## src/rtl/cpu_8bit_pkg.sv

```systemverilog
// Shared types for the register-file controller: command opcodes and the
// controller FSM state encoding.
package cpu_8bit_pkg;

    // Command opcodes carried on i_op
    typedef enum logic [1:0] {
        OP_WRITE = 2'd0,
        OP_READ  = 2'd1,
        OP_SWAP  = 2'd2,
        OP_CLEAR = 2'd3
    } op_e;

    // Controller FSM states
    typedef enum logic [1:0] {
        IDLE  = 2'd0,
        EXEC  = 2'd1,
        SWAP2 = 2'd2,
        RESP  = 2'd3
    } state_e;

endpackage

```

## src/rtl/cpu_regfile_mem.sv

```systemverilog
// Register storage: NUM_REGS x DATA_W flops with one write port, a
// synchronous clear, and three combinational read ports. Addresses at or
// beyond NUM_REGS read as zero and never write.
module cpu_regfile_mem #(
    parameter  int DATA_W   = 8,
    parameter  int NUM_REGS = 4,
    localparam int ADDR_W   = $clog2(NUM_REGS)
) (
    input  logic              i_clk,
    input  logic              i_rst,
    input  logic              i_clr,
    input  logic              i_we,
    input  logic [ADDR_W-1:0] i_waddr,
    input  logic [DATA_W-1:0] i_wdata,
    input  logic [ADDR_W-1:0] i_raddr_a,
    input  logic [ADDR_W-1:0] i_raddr_b,
    input  logic [ADDR_W-1:0] i_raddr_c,
    output logic [DATA_W-1:0] o_rdata_a,
    output logic [DATA_W-1:0] o_rdata_b,
    output logic [DATA_W-1:0] o_rdata_c
);

    localparam logic [ADDR_W:0] NUM_REGS_W = NUM_REGS[ADDR_W:0];

    logic [DATA_W-1:0] w_regs  [NUM_REGS];
    logic [ADDR_W-1:0] w_raddr [3];
    logic [DATA_W-1:0] w_rdata [3];

    assign w_raddr[0] = i_raddr_a;
    assign w_raddr[1] = i_raddr_b;
    assign w_raddr[2] = i_raddr_c;

    assign o_rdata_a = w_rdata[0];
    assign o_rdata_b = w_rdata[1];
    assign o_rdata_c = w_rdata[2];

    genvar gi;

    // One storage register per address; clear beats write
    generate
        for (gi = 0; gi < NUM_REGS; gi++) begin : g_reg
            logic [DATA_W-1:0] r_val;

            // Per-register update: reset, clear, or addressed write
            always_ff @(posedge i_clk or posedge i_rst) begin
                if (i_rst) begin
                    r_val <= '0;
                end else if (i_clr) begin
                    r_val <= '0;
                end else if (i_we && (i_waddr == ADDR_W'(gi))) begin
                    r_val <= i_wdata;
                end
            end

            assign w_regs[gi] = r_val;
        end
    endgenerate

    // Read ports return zero for addresses outside the register file
    generate
        for (gi = 0; gi < 3; gi++) begin : g_rport
            assign w_rdata[gi] = ({1'b0, w_raddr[gi]} < NUM_REGS_W)
                               ? w_regs[w_raddr[gi]] : '0;
        end
    endgenerate

endmodule

```

## src/rtl/cpu_regfile_ctrl.sv

```systemverilog
// Register-file command controller. Accepts WRITE/READ/SWAP/CLEAR commands
// in IDLE, executes them against cpu_regfile_mem and acknowledges in RESP.
// Optional macro CPU_REGFILE_BYPASS_EN forwards in-flight WRITE data to the
// ALU operand ports during EXEC.
module cpu_regfile_ctrl
    import cpu_8bit_pkg::*;
#(
    parameter  int DATA_W   = 8,
    parameter  int NUM_REGS = 4,
    localparam int ADDR_W   = $clog2(NUM_REGS)
) (
    input  logic              i_clk,
    input  logic              i_rst,
    input  logic              i_req,
    input  logic [1:0]        i_op,
    input  logic [ADDR_W-1:0] i_addr_x,
    input  logic [ADDR_W-1:0] i_addr_y,
    input  logic [DATA_W-1:0] i_wdata,
    input  logic [ADDR_W-1:0] i_sel_a,
    input  logic [ADDR_W-1:0] i_sel_b,
    output logic [DATA_W-1:0] o_opa,
    output logic [DATA_W-1:0] o_opb,
    output logic [DATA_W-1:0] o_rdata,
    output logic              o_bus_oe,
    output logic              o_ack,
    output logic              o_busy
);

    localparam logic [ADDR_W:0] NUM_REGS_W = NUM_REGS[ADDR_W:0];

    state_e            r_state;
    state_e            w_state_next;
    op_e               r_op;
    logic [ADDR_W-1:0] r_addr_x;
    logic [ADDR_W-1:0] r_addr_y;
    logic [DATA_W-1:0] r_wdata;
    logic [DATA_W-1:0] r_ydata;
    logic [DATA_W-1:0] r_tmp;
    logic [DATA_W-1:0] r_rdata;

    logic              w_x_ok;
    logic              w_y_ok;
    logic              w_mem_we;
    logic              w_mem_clr;
    logic [ADDR_W-1:0] w_mem_waddr;
    logic [DATA_W-1:0] w_mem_wdata;
    logic [ADDR_W-1:0] w_port_c_addr;
    logic [DATA_W-1:0] w_port_c_data;
    logic [DATA_W-1:0] w_mem_opa;
    logic [DATA_W-1:0] w_mem_opb;

    assign w_x_ok = ({1'b0, r_addr_x} < NUM_REGS_W);
    assign w_y_ok = ({1'b0, r_addr_y} < NUM_REGS_W);

    // The control read port prefetches reg[y] while idle (used by SWAP), and
    // reads reg[x] during EXEC for READ and for the SWAP temporary. Only the
    // controller writes the file, so the prefetched value is still current.
    assign w_port_c_addr = (r_state == IDLE) ? i_addr_y : r_addr_x;

    cpu_regfile_mem #(
        .DATA_W   (DATA_W),
        .NUM_REGS (NUM_REGS)
    ) u_mem (
        .i_clk     (i_clk),
        .i_rst     (i_rst),
        .i_clr     (w_mem_clr),
        .i_we      (w_mem_we),
        .i_waddr   (w_mem_waddr),
        .i_wdata   (w_mem_wdata),
        .i_raddr_a (i_sel_a),
        .i_raddr_b (i_sel_b),
        .i_raddr_c (w_port_c_addr),
        .o_rdata_a (w_mem_opa),
        .o_rdata_b (w_mem_opb),
        .o_rdata_c (w_port_c_data)
    );

    // FSM state register
    always_ff @(posedge i_clk or posedge i_rst) begin
        if (i_rst) begin
            r_state <= IDLE;
        end else begin
            r_state <= w_state_next;
        end
    end

    // FSM next-state logic
    always_comb begin
        w_state_next = r_state;
        case (r_state)
            IDLE:    w_state_next = i_req ? EXEC : IDLE;
            EXEC:    w_state_next = (r_op == OP_SWAP) ? SWAP2 : RESP;
            SWAP2:   w_state_next = RESP;
            RESP:    w_state_next = IDLE;
            default: w_state_next = IDLE;
        endcase
    end

    // FSM outputs: handshake and status flags
    always_comb begin
        o_ack    = 1'b0;
        o_bus_oe = 1'b0;
        o_busy   = (r_state != IDLE);
        if (r_state == RESP) begin
            o_ack    = 1'b1;
            o_bus_oe = (r_op == OP_READ);
        end
    end

    // Register-file write steering; a SWAP with any bad address is a no-op
    always_comb begin
        w_mem_we    = 1'b0;
        w_mem_clr   = 1'b0;
        w_mem_waddr = r_addr_x;
        w_mem_wdata = r_wdata;
        case (r_state)
            EXEC: begin
                case (r_op)
                    OP_WRITE: w_mem_we = w_x_ok;
                    OP_SWAP: begin
                        w_mem_we    = w_x_ok && w_y_ok;
                        w_mem_wdata = r_ydata;
                    end
                    OP_CLEAR: w_mem_clr = 1'b1;
                    default:  w_mem_we  = 1'b0;
                endcase
            end
            SWAP2: begin
                w_mem_we    = w_x_ok && w_y_ok;
                w_mem_waddr = r_addr_y;
                w_mem_wdata = r_tmp;
            end
            default: w_mem_we = 1'b0;
        endcase
    end

    // Command latch, SWAP temporary and registered READ result
    always_ff @(posedge i_clk or posedge i_rst) begin
        if (i_rst) begin
            r_op     <= OP_WRITE;
            r_addr_x <= '0;
            r_addr_y <= '0;
            r_wdata  <= '0;
            r_ydata  <= '0;
            r_tmp    <= '0;
            r_rdata  <= '0;
        end else begin
            if ((r_state == IDLE) && i_req) begin
                r_op     <= op_e'(i_op);
                r_addr_x <= i_addr_x;
                r_addr_y <= i_addr_y;
                r_wdata  <= i_wdata;
                r_ydata  <= w_port_c_data;
            end
            if (r_state == EXEC) begin
                if (r_op == OP_READ) begin
                    r_rdata <= w_port_c_data;
                end
                if (r_op == OP_SWAP) begin
                    r_tmp <= w_port_c_data;
                end
            end
        end
    end

    assign o_rdata = r_rdata;

`ifdef CPU_REGFILE_BYPASS_EN
    logic w_byp;

    // Forward the pending WRITE data to operands that select its address
    always_comb begin
        w_byp = (r_state == EXEC) && (r_op == OP_WRITE) && w_x_ok;
        o_opa = (w_byp && (i_sel_a == r_addr_x)) ? r_wdata : w_mem_opa;
        o_opb = (w_byp && (i_sel_b == r_addr_x)) ? r_wdata : w_mem_opb;
    end
`else
    // Operands show committed register contents only
    always_comb begin
        o_opa = w_mem_opa;
        o_opb = w_mem_opb;
    end
`endif

endmodule

```

## config.mk

```make
export PLATFORM = ihp-sg13g2
export DESIGN_NAME = cpu_regfile_ctrl
export DESIGN_NICKNAME = d
export VERILOG_FILES = /design/src/rtl/cpu_8bit_pkg.sv /design/src/rtl/cpu_regfile_mem.sv /design/src/rtl/cpu_regfile_ctrl.sv
export SDC_FILE = /design/constraint.sdc
export NUM_CORES = 1
export LEC_CHECK = 0
export BUFFER_PORTS_ARGS = -buffer_cell sg13g2_buf_4
export CORE_AREA = 30 30 179 182
export CTS_CLUSTER_SIZE = 5
export DETAILED_ROUTE_END_ITERATION = 12
export DIE_AREA = 0 0 209 212
export SLEW_MARGIN = 10
export SYNTH_ARGS = -nofsm -noshare
export SYNTH_HDL_FRONTEND = slang
export SYNTH_SLANG_ARGS = --single-unit
```

## constraint.sdc

```tcl
create_clock -name i_clk -period 2.15 [get_ports i_clk]
set_clock_uncertainty 0.05 [all_clocks]
set_input_delay 0.43 -clock i_clk [delete_from_list [all_inputs] [get_ports i_clk]]
set_output_delay 0.43 -clock i_clk [all_outputs]
set_load 0.02 [all_outputs]
```

## ihp-sg13g2_excerpts/config.mk

```make
# Some lines of ihp-sg13g2/config.mk
# The design's config.mk overrides what is set with ?=.
export DONT_USE_CELLS += \
sg13g2_lgcp_1 \
sg13g2_sighold \
sg13g2_slgcp_1 \
sg13g2_dfrbp_2
export IO_PLACER_V ?= Metal2
export IO_PLACER_H ?= Metal3
export CORE_MARGIN ?= 17.5
export PLACE_DENSITY ?= 0.65
export MIN_ROUTING_LAYER    ?= Metal2
export MAX_ROUTING_LAYER    ?= Metal5
```

## ihp-sg13g2_excerpts/tech.lef

```lef
# Some lines of ihp-sg13g2/lef/sg13g2_tech.lef
LAYER Metal1
  TYPE ROUTING ;
  DIRECTION HORIZONTAL ;
  PITCH 0.42 ;
  WIDTH 0.16 ;
END Metal1
LAYER Metal2
  TYPE ROUTING ;
  DIRECTION VERTICAL ;
  PITCH 0.48 ;
  WIDTH 0.20 ;
END Metal2
LAYER Metal3
  TYPE ROUTING ;
  DIRECTION HORIZONTAL ;
  PITCH 0.42 ;
  WIDTH 0.20 ;
END Metal3
LAYER Metal4
  TYPE ROUTING ;
  DIRECTION VERTICAL ;
  PITCH 0.48 ;
  WIDTH 0.20 ;
END Metal4
LAYER Metal5
  TYPE ROUTING ;
  DIRECTION HORIZONTAL ;
  PITCH 0.42 ;
  WIDTH 0.20 ;
END Metal5
# Some lines of ihp-sg13g2/lef/sg13g2_stdcell.lef
SITE CoreSite
  CLASS CORE ;
  SIZE 0.48 BY 3.78 ;
END CoreSite
```

## ihp-sg13g2_excerpts/setRC.tcl

```tcl
# Some lines of ihp-sg13g2/setRC.tcl
# Resistance in kohm and capacitance in pF, per um of wire. Final timing uses extracted values instead.
set_layer_rc -layer Metal2 -resistance 2.53519E-03 -capacitance 1.69121E-04
set_layer_rc -layer Metal3 -resistance 1.54329E-03 -capacitance 1.82832E-04
set_layer_rc -layer Metal4 -resistance 6.31424E-04 -capacitance 1.66454E-04
set_layer_rc -layer Metal5 -resistance 6.84051E-04 -capacitance 8.57431E-05
set_wire_rc -signal -resistance 2.07259E-03 -capacitance 1.73072E-04
set_wire_rc -clock -resistance 2.48603E-03 -capacitance 1.44812E-04
```

## ihp-sg13g2_excerpts/cells.lib

```liberty
/* Excerpt of the cell library that the flow read, with its values unchanged. Cells: for some kinds
   of gate, the type with the most total area after synthesis (run 1). Some cells of the worst setup
   path after synthesis (run 1) are included. Delay tables are given for some arcs of that path.
   Where several tables fit an arc's edges, the slowest sets its delay; tables that set no delay on
   this path are left out. Everything else is left out. */
/* ihp-sg13g2/lib/sg13g2_stdcell_typ_1p20V_25C.lib */
library (sg13g2_stdcell_typ_1p20V_25C) {
  delay_model : table_lookup;
  capacitive_load_unit (1,pf);
  leakage_power_unit : "1pW";
  time_unit : "1ns";
  voltage_unit : "1V";
  nom_temperature : 25;
  nom_voltage : 1.2;
  operating_conditions (sg13g2_stdcell_typ_1p20V_25C) {
    process : 1;
    temperature : 25;
    voltage : 1.2;
  }
  lu_table_template (TIMING_DELAY_7x7ds1) {
    variable_1 : input_net_transition;
    variable_2 : total_output_net_capacitance;
  }
  cell (sg13g2_a21oi_1) {
    area : 9.072;
    cell_leakage_power : 114.477;
    pin (Y) {
      direction : "output";
      function : "!((A1*A2)+B1)";
    }
    pin (A1) {
      direction : "input";
      capacitance : 0.00301392;
    }
    pin (A2) {
      direction : "input";
      capacitance : 0.00304949;
    }
    pin (B1) {
      direction : "input";
      capacitance : 0.00287829;
    }
  }
  cell (sg13g2_buf_1) {
    area : 7.2576;
    pin (X) {
      direction : "output";
      function : "A";
      timing () {
        related_pin : "A";
        timing_sense : positive_unate;
        timing_type : combinational;
        cell_rise (TIMING_DELAY_7x7ds1) {
          index_1 ("0.0186, 0.0966, 0.174, 0.3294, 0.6408, 1.263, 2.5074");
          index_2 ("0.001, 0.0234, 0.039, 0.0648, 0.108, 0.18, 0.3");
          values ( \
            "0.0497009, 0.115315, 0.158891, 0.230819, 0.350969, 0.551218, 0.884669", \
            "0.0829743, 0.149228, 0.192875, 0.26469, 0.385024, 0.585176, 0.91895", \
            "0.103788, 0.170779, 0.214343, 0.286279, 0.406452, 0.606907, 0.940268", \
            "0.132908, 0.202704, 0.246186, 0.317797, 0.437829, 0.63809, 0.971759", \
            "0.172056, 0.249008, 0.292117, 0.363637, 0.483223, 0.683356, 1.01661", \
            "0.224761, 0.315172, 0.358203, 0.429152, 0.5489, 0.747993, 1.08054", \
            "0.295565, 0.406667, 0.45348, 0.525325, 0.64542, 0.845755, 1.1786" \
          );
        }
      }
    }
    pin (A) {
      direction : "input";
      capacitance : 0.00226339;
    }
  }
  cell (sg13g2_buf_8) {
    area : 23.5872;
    cell_leakage_power : 692.69;
    pin (X) {
      direction : "output";
      function : "A";
    }
    pin (A) {
      direction : "input";
      capacitance : 0.00856578;
    }
  }
  cell (sg13g2_dfrbpq_1) {
    area : 48.9888;
    cell_leakage_power : 510.516;
    pin (Q) {
      direction : "output";
      function : "IQ";
    }
    pin (CLK) {
      direction : "input";
      capacitance : 0.00276968;
    }
    pin (D) {
      direction : "input";
      capacitance : 0.00141962;
    }
    pin (RESET_B) {
      direction : "input";
      capacitance : 0.00508666;
    }
    ff (IQ,IQN) {
      clear : "RESET_B'";
      clocked_on : "CLK";
      next_state : "D";
    }
  }
  cell (sg13g2_mux4_1) {
    area : 38.1024;
    cell_leakage_power : 464.975;
    pin (X) {
      direction : "output";
      function : "(A0*(!S0*!S1))+(A1*(S0*!S1))+(A2*(!S0*S1))+(A3*(S0*S1))";
      timing () {
        related_pin : "S0";
        timing_sense : negative_unate;
        timing_type : combinational;
        when : "(A2 * !A3 * S1)";
        cell_fall (TIMING_DELAY_7x7ds1) {
          index_1 ("0.0186, 0.0966, 0.174, 0.3294, 0.6408, 1.263, 2.5074");
          index_2 ("0.001, 0.0234, 0.039, 0.0648, 0.108, 0.18, 0.3");
          values ( \
            "0.194835, 0.275779, 0.316005, 0.376246, 0.473544, 0.633285, 0.898353", \
            "0.234428, 0.315231, 0.355565, 0.416041, 0.513167, 0.672991, 0.938279", \
            "0.259685, 0.3404, 0.380296, 0.440952, 0.538142, 0.697789, 0.963171", \
            "0.296848, 0.377372, 0.417106, 0.477745, 0.574825, 0.734406, 0.999884", \
            "0.352369, 0.433161, 0.472763, 0.533236, 0.630368, 0.789764, 1.05485", \
            "0.432988, 0.514317, 0.554269, 0.61458, 0.711835, 0.871289, 1.13639", \
            "0.545097, 0.628162, 0.66899, 0.729649, 0.827378, 0.987331, 1.25271" \
          );
        }
      }
    }
    pin (A0) {
      direction : "input";
      capacitance : 0.0027824;
    }
    pin (A1) {
      direction : "input";
      capacitance : 0.00275974;
    }
    pin (A2) {
      direction : "input";
      capacitance : 0.00278105;
    }
    pin (A3) {
      direction : "input";
      capacitance : 0.00284281;
    }
    pin (S0) {
      direction : "input";
      capacitance : 0.00824878;
    }
    pin (S1) {
      direction : "input";
      capacitance : 0.00501805;
    }
  }
  cell (sg13g2_o21ai_1) {
    area : 9.072;
    cell_leakage_power : 126.64;
    pin (Y) {
      direction : "output";
      function : "!((A1+A2)*B1)";
    }
    pin (A1) {
      direction : "input";
      capacitance : 0.00337155;
    }
    pin (A2) {
      direction : "input";
      capacitance : 0.0033406;
    }
    pin (B1) {
      direction : "input";
      capacitance : 0.00320963;
    }
  }
}
```

# [Word level (Yosys, flattened, before mapping)]
# Index checks and enable logic that the tools add are counted.
[classes] n_lt_le_gt_ge=3 n_eq_ne=9 n_mux=30 n_bitwise=3 reduce_logical=16
[op_table] op="$mux 8" n=15
[op_table] op="$bmux 8 s2" n=3
[op_table] op="$pmux 8 s2" n=1
[op_table] op="$eq 2x2->1 const B" n=6
[op_table] op="$reduce_bool 2->1" n=5
[op_table] op="$ge 3x3->1 const B" n=3
[op_table] op="$not 2->3" n=3
[op_table] op="$pmux 2 s4" n=1
[op_table] op="$mux 1" n=7
[op_table] op="$eq 2x1->1 const B" n=3
[op_table] op="$logic_not 2->1" n=3
[op_table] op="$logic_and 1x1->1" n=5
[op_table] op="$mux 2" n=2
[op_table] op="$reduce_and 2->1" n=2
[op_table] op="$pmux 1 s2" n=1
[op_table] op="$reduce_or 2->1" n=1
[word_totals] regBits=72 input_bits=21 word_cells=73

# [Depth between registers and ports, before layout]
# Gate-level depths: netlist (run 1).
[depth] depth_word=7 ltp_mapped=7

# [By module]
# From an unflattened synthesis (run 1), not the netlist that was laid out.
[unflattened] cells_unflattened=291 area_unflattened_um2=6787.4
[modules_own_cells] module="cpu_regfile_mem" instances=1 cells_per_inst=159 area_each_um2=3576.2 seq_area_each_um2=1567.6
[modules_own_cells] module="cpu_regfile_ctrl" instances=1 cells_per_inst=132 area_each_um2=3211.2 seq_area_each_um2=1959.6

# [Worst setup path before layout (run 1)]
# No wires, ideal clock.
[synth_path] path_kind="input -> output" from="in i_sel_a[1]" to="out o_opa[0]" t_arrival_ps=1038 setup_slack_ps=632 stages=2 path_buffers=1 path_cell_list="buf_1 mux4_1"
[synth_between] elab_chain_len=4
[synth_rtl] item="start, declared" line="cpu_regfile_ctrl.sv:19" rtl="input logic [ADDR_W-1:0] i_sel_a,"
[synth_rtl] item="$not 2->3 (implied by the code)" line="cpu_regfile_mem.sv:63" rtl="? w_regs[w_raddr[gi]] : '0;"
[synth_rtl] item="$bmux 8 s2" line="cpu_regfile_mem.sv:63"
[synth_rtl] item="$mux 8 (implied by the code) (2 in a row)" line="cpu_regfile_mem.sv:63"
[synth_rtl] item="end, declared" line="cpu_regfile_ctrl.sv:21" rtl="output logic [DATA_W-1:0] o_opa,"
# Every way passes these cells. The select of a mux whose other input is x is not followed.

# [Worst setup path in the final report (run 1)]
[layout_path] from="reg r_state[1]" to="reg r_tmp[4]"
[layout_between] elab_chain_len=6 elab_cells_between_ends=8 cone_classes="eq/ne (1); mux (4); bitwise (1); reduce/logical (2)"
[layout_rtl] item="start, declared" line="cpu_regfile_ctrl.sv:31" rtl="state_e r_state;"
[layout_rtl] item="start signal, assigned" line="cpu_regfile_ctrl.sv:83" rtl="r_state <= w_state_next;"
[layout_rtl] item="$logic_not 2->1" line="cpu_regfile_ctrl.sv:58" rtl="assign w_port_c_addr = (r_state == IDLE) ? i_addr_y : r_addr_x;"
[layout_rtl] item="$mux 2" line="cpu_regfile_ctrl.sv:58"
[layout_rtl] item="$not 2->3 (implied by the code)" line="cpu_regfile_mem.sv:63"
[layout_rtl] item="$bmux 8 s2" line="cpu_regfile_mem.sv:63"
[layout_rtl] item="$mux 8 (implied by the code) (2 in a row)" line="cpu_regfile_mem.sv:63"
[layout_rtl] item="end signal, assigned" line="cpu_regfile_ctrl.sv:160" rtl="r_tmp <= w_port_c_data;"
[layout_rtl] item="end, declared" line="cpu_regfile_ctrl.sv:38" rtl="logic [DATA_W-1:0] r_tmp;"
# Parallel ways exist; a longest one is shown, timed or not. The select of a mux whose other input is x is not followed.
# A chain may end at the register's enable or synchronous reset.

# [The excerpt's cells in the synthesized netlist (run 1)]
[synth_cells_by_type] lib_cell="dfrbpq_1" n=72 total_area_um2=3527.2
[synth_cells_by_type] lib_cell="mux4_1" n=23 total_area_um2=876.4
[synth_cells_by_type] lib_cell="o21ai_1" n=37 total_area_um2=335.7
[synth_cells_by_type] lib_cell="a21oi_1" n=34 total_area_um2=308.4
[synth_cells_by_type] lib_cell="buf_8" n=5 total_area_um2=117.9
[synth_cells_by_type] lib_cell="buf_1" n=8 total_area_um2=58.1
[synth_cells_by_type] lib_cell="types not in the excerpt (17)" n=100 total_area_um2=1313.6
[synth_cells_by_type] lib_cell="total" n=279 total_area_um2=6537.2

# [Slew, load and delay along the worst setup path after synthesis (run 1)]
# No wires, ideal clock.
[synth_launch] path_kind="input -> output" input_arrival_ns=0.4300
[synth_arcs] lib_cell="buf_1" pins="A to X" edge_in_out="rise to rise" input_slew_ns=0.0000 fanout=8 load_cap_pF=0.0739 arc_delay_ns=0.2480
[synth_arcs] lib_cell="mux4_1" pins="S0 to X" edge_in_out="rise to fall" input_slew_ns=0.3075 fanout=1 load_cap_pF=0.0200 arc_delay_ns=0.3599
[synth_path_end] t_arrival_ns=1.0379 required_time_ns=1.6700 setup_slack_ns=0.6321

==> impl_metrics.ini, run 1 <==
[sta]
hold_violations = 0
fmax_ghz = 0.6341
setup_tns_ps = 0
post-route-min-period_ps = 1577
tightest_slew_ps = 576.2
rsz0062_at_grt = false
drv_slew = 0
drv_fanout = 1
setup_violations = 0
fin_crit_sh = 0.7335
maxSlewHeadroom = 0.7702

[pwr]
power_switching_mw = 1.925
switching_share = 0.2775
cellPowerDensity_nw_per_um2 = 862.4
p_clk_frac = 0.228
internal_power_mw = 5.012
pwr-share-comb = 0.322
leakage_nw = 957.8
ir_drop_v = 0.01044
sequentialPowerShare = 0.450

[yosys]
syn-cell-area_um2 = 6537
syn_inst = 279
syn_nets = 300
synth_warnings = 1
yosysTopAreaCell = dfrbpq_1
synth-seq-cells = 72
ys_seq_area_frac = 0.5396
avgSynthCellArea_um2 = 23.43
netlist.area_leader.share = 0.5396
synth_cell_types = 23
ys_top_cells_by_area = dfrbpq_1, mux4_1, mux2_1

[worst_hold_path]
min-delay-start = r_wdata[4]$_DFFE_PP0P_
min_path_type = reg -> reg
min_to = r_wdata[4]$_DFFE_PP0P_
worstHoldPathCells = 1

[floorplanning]
start_util = 0.2915
core_um2 = 22430
dieHeight_um = 212
fp.dieW_um = 209
nWellTaps = 0
die-area_um2 = 44310
rows = 40
ioPinCount = 48

[global_route]
track_usage = 0.04270
gr-total-overflow = 0
antenna_found_initial = 0
grt_pass1_vias = 2690
grt_pass1_wl_mm = 20.75
grt_max_degree = 17

[detailed_routing]
drtAntennaViolNets = 0
wl_mm = 13.75
drt-wirelength-per-cell_um = 37.27
vias = 2498
drtPass1Iterations = 4
wl_metal4_um = 146
drc_errors = 0
vias_per_cell = 6.770
dr_wl_metal3_mm = 5.832
wl_metal2_mm = 7.773
first_iter_violations = 120

[cells_and_area]
final_common_cell = dfrbpq_1
antenna_cells = 0
drive_gt1_frac = 0.2060
multi_input_area_um2 = 2732
fillers = 1394
nets = 384
seq_area_um2 = 3527
final_cell_mix = dfrbpq_1, buf_4, mux2_1
final_area_um2 = 8045
synthToLayoutAreaGrowth_pct = 23.06

[place]
port_buffers = 47
gp_congestion = 0.4919
postPlaceCellArea_um2 = 7252
dp_hpwl_mm = 10.86

[clock_tree]
cts_setup_buffers = 0
numCtsBuffers = 17
clock_sinks = 72
cts_resized = 0
htreeDepth = 4
clk_latency_ps = 290
holdBufCountCts = 0
path_clk_slew_ps = 30
cts_tree = done
cts_buffer_depth = 2
clockRootBuffer = buf_8

[worst_setup_path]
r2r_cells = 6
end_kind = flop
start_kind = flop
path_max_fanout = 7
worstSetupPathType = reg -> reg
r2r_end = r_tmp[4]$_DFFE_PP0P_
cp_data_required_time_ps = 2270
arrival_ps = 1700
r2r-start = r_state[1]$_DFF_PP0_
reg2reg_slack_ps = 570

[run_status]
violations = fanout limit
status = finished with violations

[run]
cap_violations = 0
## worst max path at each step
stage                              start                      to  slack [ps]  cells after the start
global route        r_state[0]$_DFF_PP0_  o_rdata[4]$_DFFE_PP0P_         470                      6
floorplan                          i_rst  o_rdata[0]$_DFFE_PP0P_         210                      1
global placement             i_addr_y[0]  o_rdata[7]$_DFFE_PP0P_         540                      5
detailed placement           i_addr_y[0]    r_tmp[4]$_DFFE_PP0P_         480                      6
finish              r_state[1]$_DFF_PP0_    r_tmp[4]$_DFFE_PP0P_         570                      6
CTS                 r_state[1]$_DFF_PP0_    r_tmp[4]$_DFFE_PP0P_         570                      6
## cell families (layout without fill, tap and decap cells)
group | Yosys count | in the layout | share of synthesized area
AND/OR/NAND/NOR | 36 | 36 | 0.05107
buffers and inverters | 26 | 116 | 0.04247
flip-flops | 72 | 72 | 0.5396
multiplexers | 63 | 63 | 0.2451
AO/OA/AOI/OAI | 82 | 82 | 0.1218
## Yosys cell counts, drive strengths merged
| cell | count |
|---|---|
| nand3 | 2 |
| nor2b | 4 |
| mux2 | 40 |
| nand2b | 3 |
| buf | 18 |
| a22oi | 2 |
| o21ai | 37 |
| a221oi | 9 |
| nor2 | 10 |
| mux4 | 23 |
| and3 | 1 |
| dfrbpq | 72 |
| inv | 8 |
| or2 | 1 |
| and2 | 9 |
| nand2 | 6 |
| a21oi | 34 |
## area by class of cell
cell class                 instances  area share
timing repair buffer              83      0.1177
multi-input combinational        181      0.3396
inverter                           8    0.005638
clock inverter                     8    0.005413
clock buffer                      17     0.09314
sequential                        72      0.4384
## power by group through the flow
stage | clock (mW) | combinational (mW) | sequential [mW]
finish | 1.58 | 2.24 | 3.12
global route | 1.66 | 2.44 | 3.18
CTS | 1.61 | 2.26 | 3.12
detailed placement | 0 | 2.25 | 3.13
global placement | 0 | 2.18 | 3.13
floorplan | 0 | 1.58 | 3.03
## critical path: stages (launching register included)
cell and delay [ps]:
dfrbpq_1 240, nor2_2 150, inv_2 70, o21ai_1 440
buf_1 200, mux4_1 180, mux2_1 130
## state kept, by name, summed over array words and instances (netlist names)
| signal | cells |
|---|---|
| o_rdata | 8 |
| r_addr_x | 2 |
| r_addr_y | 2 |
| r_op | 2 |
| r_state | 2 |
| r_tmp | 8 |
| r_wdata | 8 |
| r_ydata | 8 |
| u_mem.g.r_val | 32 |
## per-layer routing
metal   vias to the layer above  share of wire  track usage
Metal5                        -              0            0
Metal4                        0          0.011            0
Metal3                       30           0.42      0.06448
Metal2                     1161           0.57       0.1118
Metal1                     1307              -            -
## stage by stage
step                      std cells  power, mW    util  hold WS (ps)  worst slack, ps
after floorplan                 279      4.615       -         222.5            207.7
after global placement          343      5.312  0.3231         244.0            535.4
after detailed placement        344      5.382  0.3234         250.9            481.4
after CTS                       369      6.992  0.3587         261.9            572.6
after global routing            369      7.278  0.3587         250.9            472.1
final                           369      6.938  0.3587         267.8            573.1
(Power assumes the default switching activity.)
==> run 2: changes to the inputs <==
==> constraint.sdc (replaced) <==
create_clock -name i_clk -period 1.6 [get_ports i_clk]
set_clock_uncertainty 0.05 [all_clocks]
set_input_delay 0.32 -clock i_clk [delete_from_list [all_inputs] [get_ports i_clk]]
set_output_delay 0.32 -clock i_clk [all_outputs]
set_load 0.02 [all_outputs]
==> run 2 against run 1 <==
Net effect:
- the flow still finishes with violations (fanout limit)
- sequential cell count unchanged
- clock-buffer cell count unchanged
- via count up 1.4%
- setup slack worse by 430 ps
- sequential power up 34%
- die area did not move
- utilization is essentially flat
- critical endpoint is now r_ydata[1]$_DFFE_PP0P_
- first-iteration DRC count is 14% higher
- combinational power is 32% higher
- non-clock buffer count stayed put
- global-route usage down 0.13 points
==> impl_metrics.ini, run 2 (synthesis gave the netlist of run 1 again) <==
[run_status]
status = finished with violations
violations = fanout limit

[clock_tree]
cts_resized = 0
clk_latency_ps = 300
clockRootBuffer = buf_8
cts_buffer_depth = 2
holdBufCountCts = 0
cts_setup_buffers = 0
htreeDepth = 4
clock_sinks = 72
numCtsBuffers = 17
path_clk_slew_ps = 30
cts_tree = done

[cells_and_area]
final_util = 0.3592
final_common_cell = dfrbpq_1
final_cell_mix = dfrbpq_1, buf_4, mux2_1
nets = 384
seq_area_um2 = 3527
synthToLayoutAreaGrowth_pct = 23.23
largest_register = u_mem.g.r_val
antenna_cells = 0
fin_cells = 369
multi_input_area_um2 = 2732
drive_gt1_frac = 0.2222
fillers = 1372
largest_reg_flops = 32

[pwr]
power_switching_mw = 2.525
internal_power_mw = 6.737
switching_share = 0.2726
sequentialPowerShare = 0.451
leakage_nw = 962.2
p_total_mw = 9.264
pwr-share-comb = 0.320
p_clk_frac = 0.229
cellPowerDensity_nw_per_um2 = 1150
ir_drop_v = 0.01149

[global_route]
track_usage = 0.04145
grt_pass1_vias = 2678
grt_pass1_wl_mm = 20.10
grt_max_degree = 17
antenna_found_initial = 0
gr-total-overflow = 0

[detailed_routing]
wl_metal2_mm = 7.418
drtPass1Iterations = 4
vias = 2534
drc_errors = 0
drtAntennaViolNets = 0
drt-wirelength-per-cell_um = 36.05
wl_mm = 13.30
vias_per_cell = 6.867
wl_metal4_um = 180
dr_wl_metal3_mm = 5.704
first_iter_violations = 137

[floorplanning]
fp.dieW_um = 209
ioPinCount = 48
start_util = 0.2915
dieHeight_um = 212
nWellTaps = 0
core_um2 = 22430
rows = 40
die-area_um2 = 44310

[sta]
drv_slew = 0
setup_tns_ps = 0
setup_violations = 0
tightest_slew_ps = 388.4
post-route-min-period_ps = 1454
fmax_ghz = 0.6876
maxSlewHeadroom = 0.8451
fin_crit_sh = 0.9090
rsz0062_at_grt = false
hold_violations = 0
drv_fanout = 1

[worst_setup_path]
path_max_fanout = 7
start_kind = flop
worstSetupPathType = reg -> reg
cp_data_required_time_ps = 1730
arrival_ps = 1580
end_kind = flop

[place]
dp_hpwl_mm = 10.19
gp_congestion = 0.4917
port_buffers = 47
place_inst = 344

[run]
cap_violations = 0

[worst_hold_path]
min_path_type = in -> reg
[run 2: worst max-delay path: stages, from the launching register on]
cell      delay [ps]
dfrbpq_1         240
nor2_2           160
inv_2             70
o21ai_1          180
buf_1            270
mux4_1           230
mux2_1           140
[run 2: area by class of cell]
class / instances / share of cell area
inverter: 8 / 0.005856
clock buffer: 17 / 0.09302
multi-input combinational: 181 / 0.3392
timing repair buffer: 83 / 0.1187
clock inverter: 8 / 0.005405
sequential: 72 / 0.4378
[run 2: final timing paths]
check	start	endpoint	slack, ps	cells past startpoint
setup / recovery	r_state[1]$_DFF_PP0_	r_ydata[1]$_DFFE_PP0P_	150	6
hold / removal	i_addr_x[0]	r_addr_x[0]$_DFFE_PP0P_	160	2
setup reg to reg	r_state[1]$_DFF_PP0_	r_ydata[1]$_DFFE_PP0P_	150	6
hold reg to reg	r_tmp[5]$_DFFE_PP0P_	r_tmp[5]$_DFFE_PP0P_	270	1
max in group asynchronous	i_rst	r_wdata[3]$_DFFE_PP0P_	820	4
min in group asynchronous	i_rst	r_addr_y[0]$_DFFE_PP0P_	210	2
[run 2: through the flow]
stage,area (µm²),hold slack (ps),setup WS (ps)
2_1_floorplan,6539,222.5,302.1
3_3_place_gp,7263,247.6,189.1
3_5_place_dp,7263,239.8,147.6
4_1_cts,8056,145.9,135.0
5_1_grt,8056,137.7,34.93
6_report,8056,162.1,145.7
[run 2: routing by layer]
layer	GRT usage	part of all wire	vias to the layer above
Metal3	0.06456	0.43	33
Metal5	0	0	-
Metal1	-	-	1303
Metal4	0	0.014	0
Metal2	0.1060	0.56	1198
[run 2: power groups by stage]
stage / registers, mW / clock network (mW) / logic, mW
after floorplan: 4.07 / 0 / 2.12
after global placement: 4.17 / 0 / 2.93
after detailed placement: 4.20 / 0 / 2.98
after CTS: 4.18 / 2.16 / 2.99
after global routing: 4.27 / 2.23 / 3.21
final: 4.18 / 2.12 / 2.96
==> run 3: changes to the inputs <==
--- a/config.mk
+++ b/config.mk
@@ -6,10 +6,10 @@
 export NUM_CORES = 1
 export LEC_CHECK = 0
 export BUFFER_PORTS_ARGS = -buffer_cell sg13g2_buf_4
-export CORE_AREA = 30 30 179 182
+export CORE_AREA = 24 24 173 176
 export CTS_CLUSTER_SIZE = 5
 export DETAILED_ROUTE_END_ITERATION = 12
-export DIE_AREA = 0 0 209 212
+export DIE_AREA = 0 0 197 200
 export SLEW_MARGIN = 10
 export SYNTH_ARGS = -nofsm -noshare
 export SYNTH_HDL_FRONTEND = slang
==> run 3 against run 2 <==
Net effect:
- the run still ends with fanout limit unresolved
- via count up 2.9%
- clock-buffer cell count unchanged
- register-to-register slack better by 30 ps
- final cell count up 2.4%
- utilization up 1.2 points
- first-iteration DRC count down 23%
- critical endpoint is now u_mem.g_reg[1].r_val[6]$_DFFE_PP0P_
==> impl_metrics.ini, run 3 (synthesis gave the netlist of run 1 again) <==
[run_status]
status = finished with violations
violations = fanout limit

[sta]
tightest_slew_ps = 418.7
setup_tns_ps = 0
hold_violations = 0
fmax_ghz = 0.7045
rsz0062_at_grt = false
post-route-min-period_ps = 1420
drv_fanout = 1
holdWs_ps = 165.9
fin_crit_sh = 0.8872
setup_violations = 0
drv_slew = 0
maxSlewHeadroom = 0.8330

[worst_setup_path]
worstSetupPathType = reg -> reg
arrival_ps = 1540
path_max_fanout = 7
cp_data_required_time_ps = 1720
reg2reg_slack_ps = 180
start_kind = flop
crit_chain = nor2b_2, mux2_1, nor2_2, buf_1, o21ai_1, a21oi_1
slowest_stage = dfrbpq_1
r2r_end = u_mem.g_reg[1].r_val[6]$_DFFE_PP0P_
r2r_cells = 6
slowest_delay_ps = 250
setup.worst_path.start = r_state[1]$_DFF_PP0_
endpoint = u_mem.g_reg[1].r_val[6]$_DFFE_PP0P_
r2r-start = r_state[1]$_DFF_PP0_
end_kind = flop

[cells_and_area]
drive_gt1_frac = 0.2196
synthToLayoutAreaGrowth_pct = 24.65
antenna_cells = 0
nets = 393
final_common_cell = dfrbpq_1
fillers = 1336
largest_register = u_mem.g.r_val
largest_reg_flops = 32
final_cell_mix = dfrbpq_1, buf_4, mux2_1

[run]
cap_violations = 0

[detailed_routing]
first_iter_violations = 105
drt-wirelength-per-cell_um = 34.81
drc_errors = 0
drtPass1Iterations = 4
vias = 2607
dr_wl_metal3_mm = 5.954
vias_per_cell = 6.897
wl_mm = 13.16
drtAntennaViolNets = 0
wl_metal4_um = 166
wl_metal2_mm = 7.037

[clock_tree]
htreeDepth = 4
cts_tree = done
clock_sinks = 72
clockRootBuffer = buf_8
holdBufCountCts = 0
path_clk_slew_ps = 30
clk_latency_ps = 300
cts_resized = 0
cts_buffer_depth = 2
cts_setup_buffers = 0
numCtsBuffers = 17

[place]
dp_hpwl_mm = 10.26
gp_congestion = 0.4952
port_buffers = 47

[pwr]
power_switching_mw = 2.573
switching_share = 0.2744
internal_power_mw = 6.802
p_clk_frac = 0.227
cellPowerDensity_nw_per_um2 = 1151
ir_drop_v = 0.01011
leakage_nw = 928.6
pwr-share-comb = 0.326
sequentialPowerShare = 0.447

[worst_hold_path]
min_path_type = in -> reg

[floorplanning]
core_um2 = 21940
die-area_um2 = 39400
rows = 39
dieHeight_um = 200
fp.dieW_um = 197
nWellTaps = 0
ioPinCount = 48
start_util = 0.2980

[global_route]
grt_pass1_vias = 2804
antenna_found_initial = 0
grt_max_degree = 17
track_usage = 0.04630
grt_pass1_wl_mm = 19.97
gr-total-overflow = 0
==> run 3: worst min-delay path by stage <==
stage	start	to	cells past startpoint
global placement	r_addr_y[0]$_DFFE_PP0P_	r_addr_y[0]$_DFFE_PP0P_	2
global route	i_wdata[1]	r_wdata[1]$_DFFE_PP0P_	2
floorplan	r_addr_y[0]$_DFFE_PP0P_	r_addr_y[0]$_DFFE_PP0P_	2
CTS	i_wdata[1]	r_wdata[1]$_DFFE_PP0P_	2
detailed placement	r_addr_y[0]$_DFFE_PP0P_	r_addr_y[0]$_DFFE_PP0P_	2
finish	i_wdata[1]	r_wdata[1]$_DFFE_PP0P_	2
==> run 3: power groups by stage <==
| stage | Sequential, mW | Clock [mW] | Combinational [mW] |
|---|---|---|---|
| 2_1_floorplan | 4.07 | 0 | 2.12 |
| 3_3_place_gp | 4.19 | 0 | 3.00 |
| 4_1_cts | 4.19 | 2.16 | 3.09 |
| 5_1_grt | 4.27 | 2.24 | 3.35 |
| 3_5_place_dp | 4.20 | 0 | 3.07 |
| 6_report | 4.19 | 2.13 | 3.06 |
==> run 3: layer usage <==
| metal | GRT usage | vias up | part of all wire |
|---|---|---|---|
| Metal5 | 0 | - | 0 |
| Metal1 | - | 1325 | - |
| Metal3 | 0.07305 | 22 | 0.45 |
| Metal4 | 0 | 0 | 0.013 |
| Metal2 | 0.1173 | 1260 | 0.53 |
==> run 3: layout make-up <==
cell class	count	area [µm²]	share of cell area
clock buffers	17	749.3	0.09196
clock inverters	8	43.55	0.005344
inverters	8	47.17	0.005789
multi-input cells	181	2732	0.3353
flip-flops and latches	72	3527	0.4329
repair buffers	92	1049	0.1287
==> run 3: through the flow <==
step	total power [mW]	worst slack [ps]	instances	cell area [µm²]	utilization
3_3_place_gp	7.186	229.2	353	7356	0.3353
3_5_place_dp	7.270	198.2	353	7356	0.3353
2_1_floorplan	6.196	302.1	279	6539	-
5_1_grt	9.848	92.54	378	8148	0.3715
6_report	9.375	180.5	378	8148	0.3715
4_1_cts	9.444	185.0	378	8148	0.3715
==> run 3: critical path: cells and delay by family, from the launching register on <==
kind,cells,cell delay [ps]
compound gates,2,160
buf+inv,1,180
flops,1,250
mux,1,240
simple gates,2,420
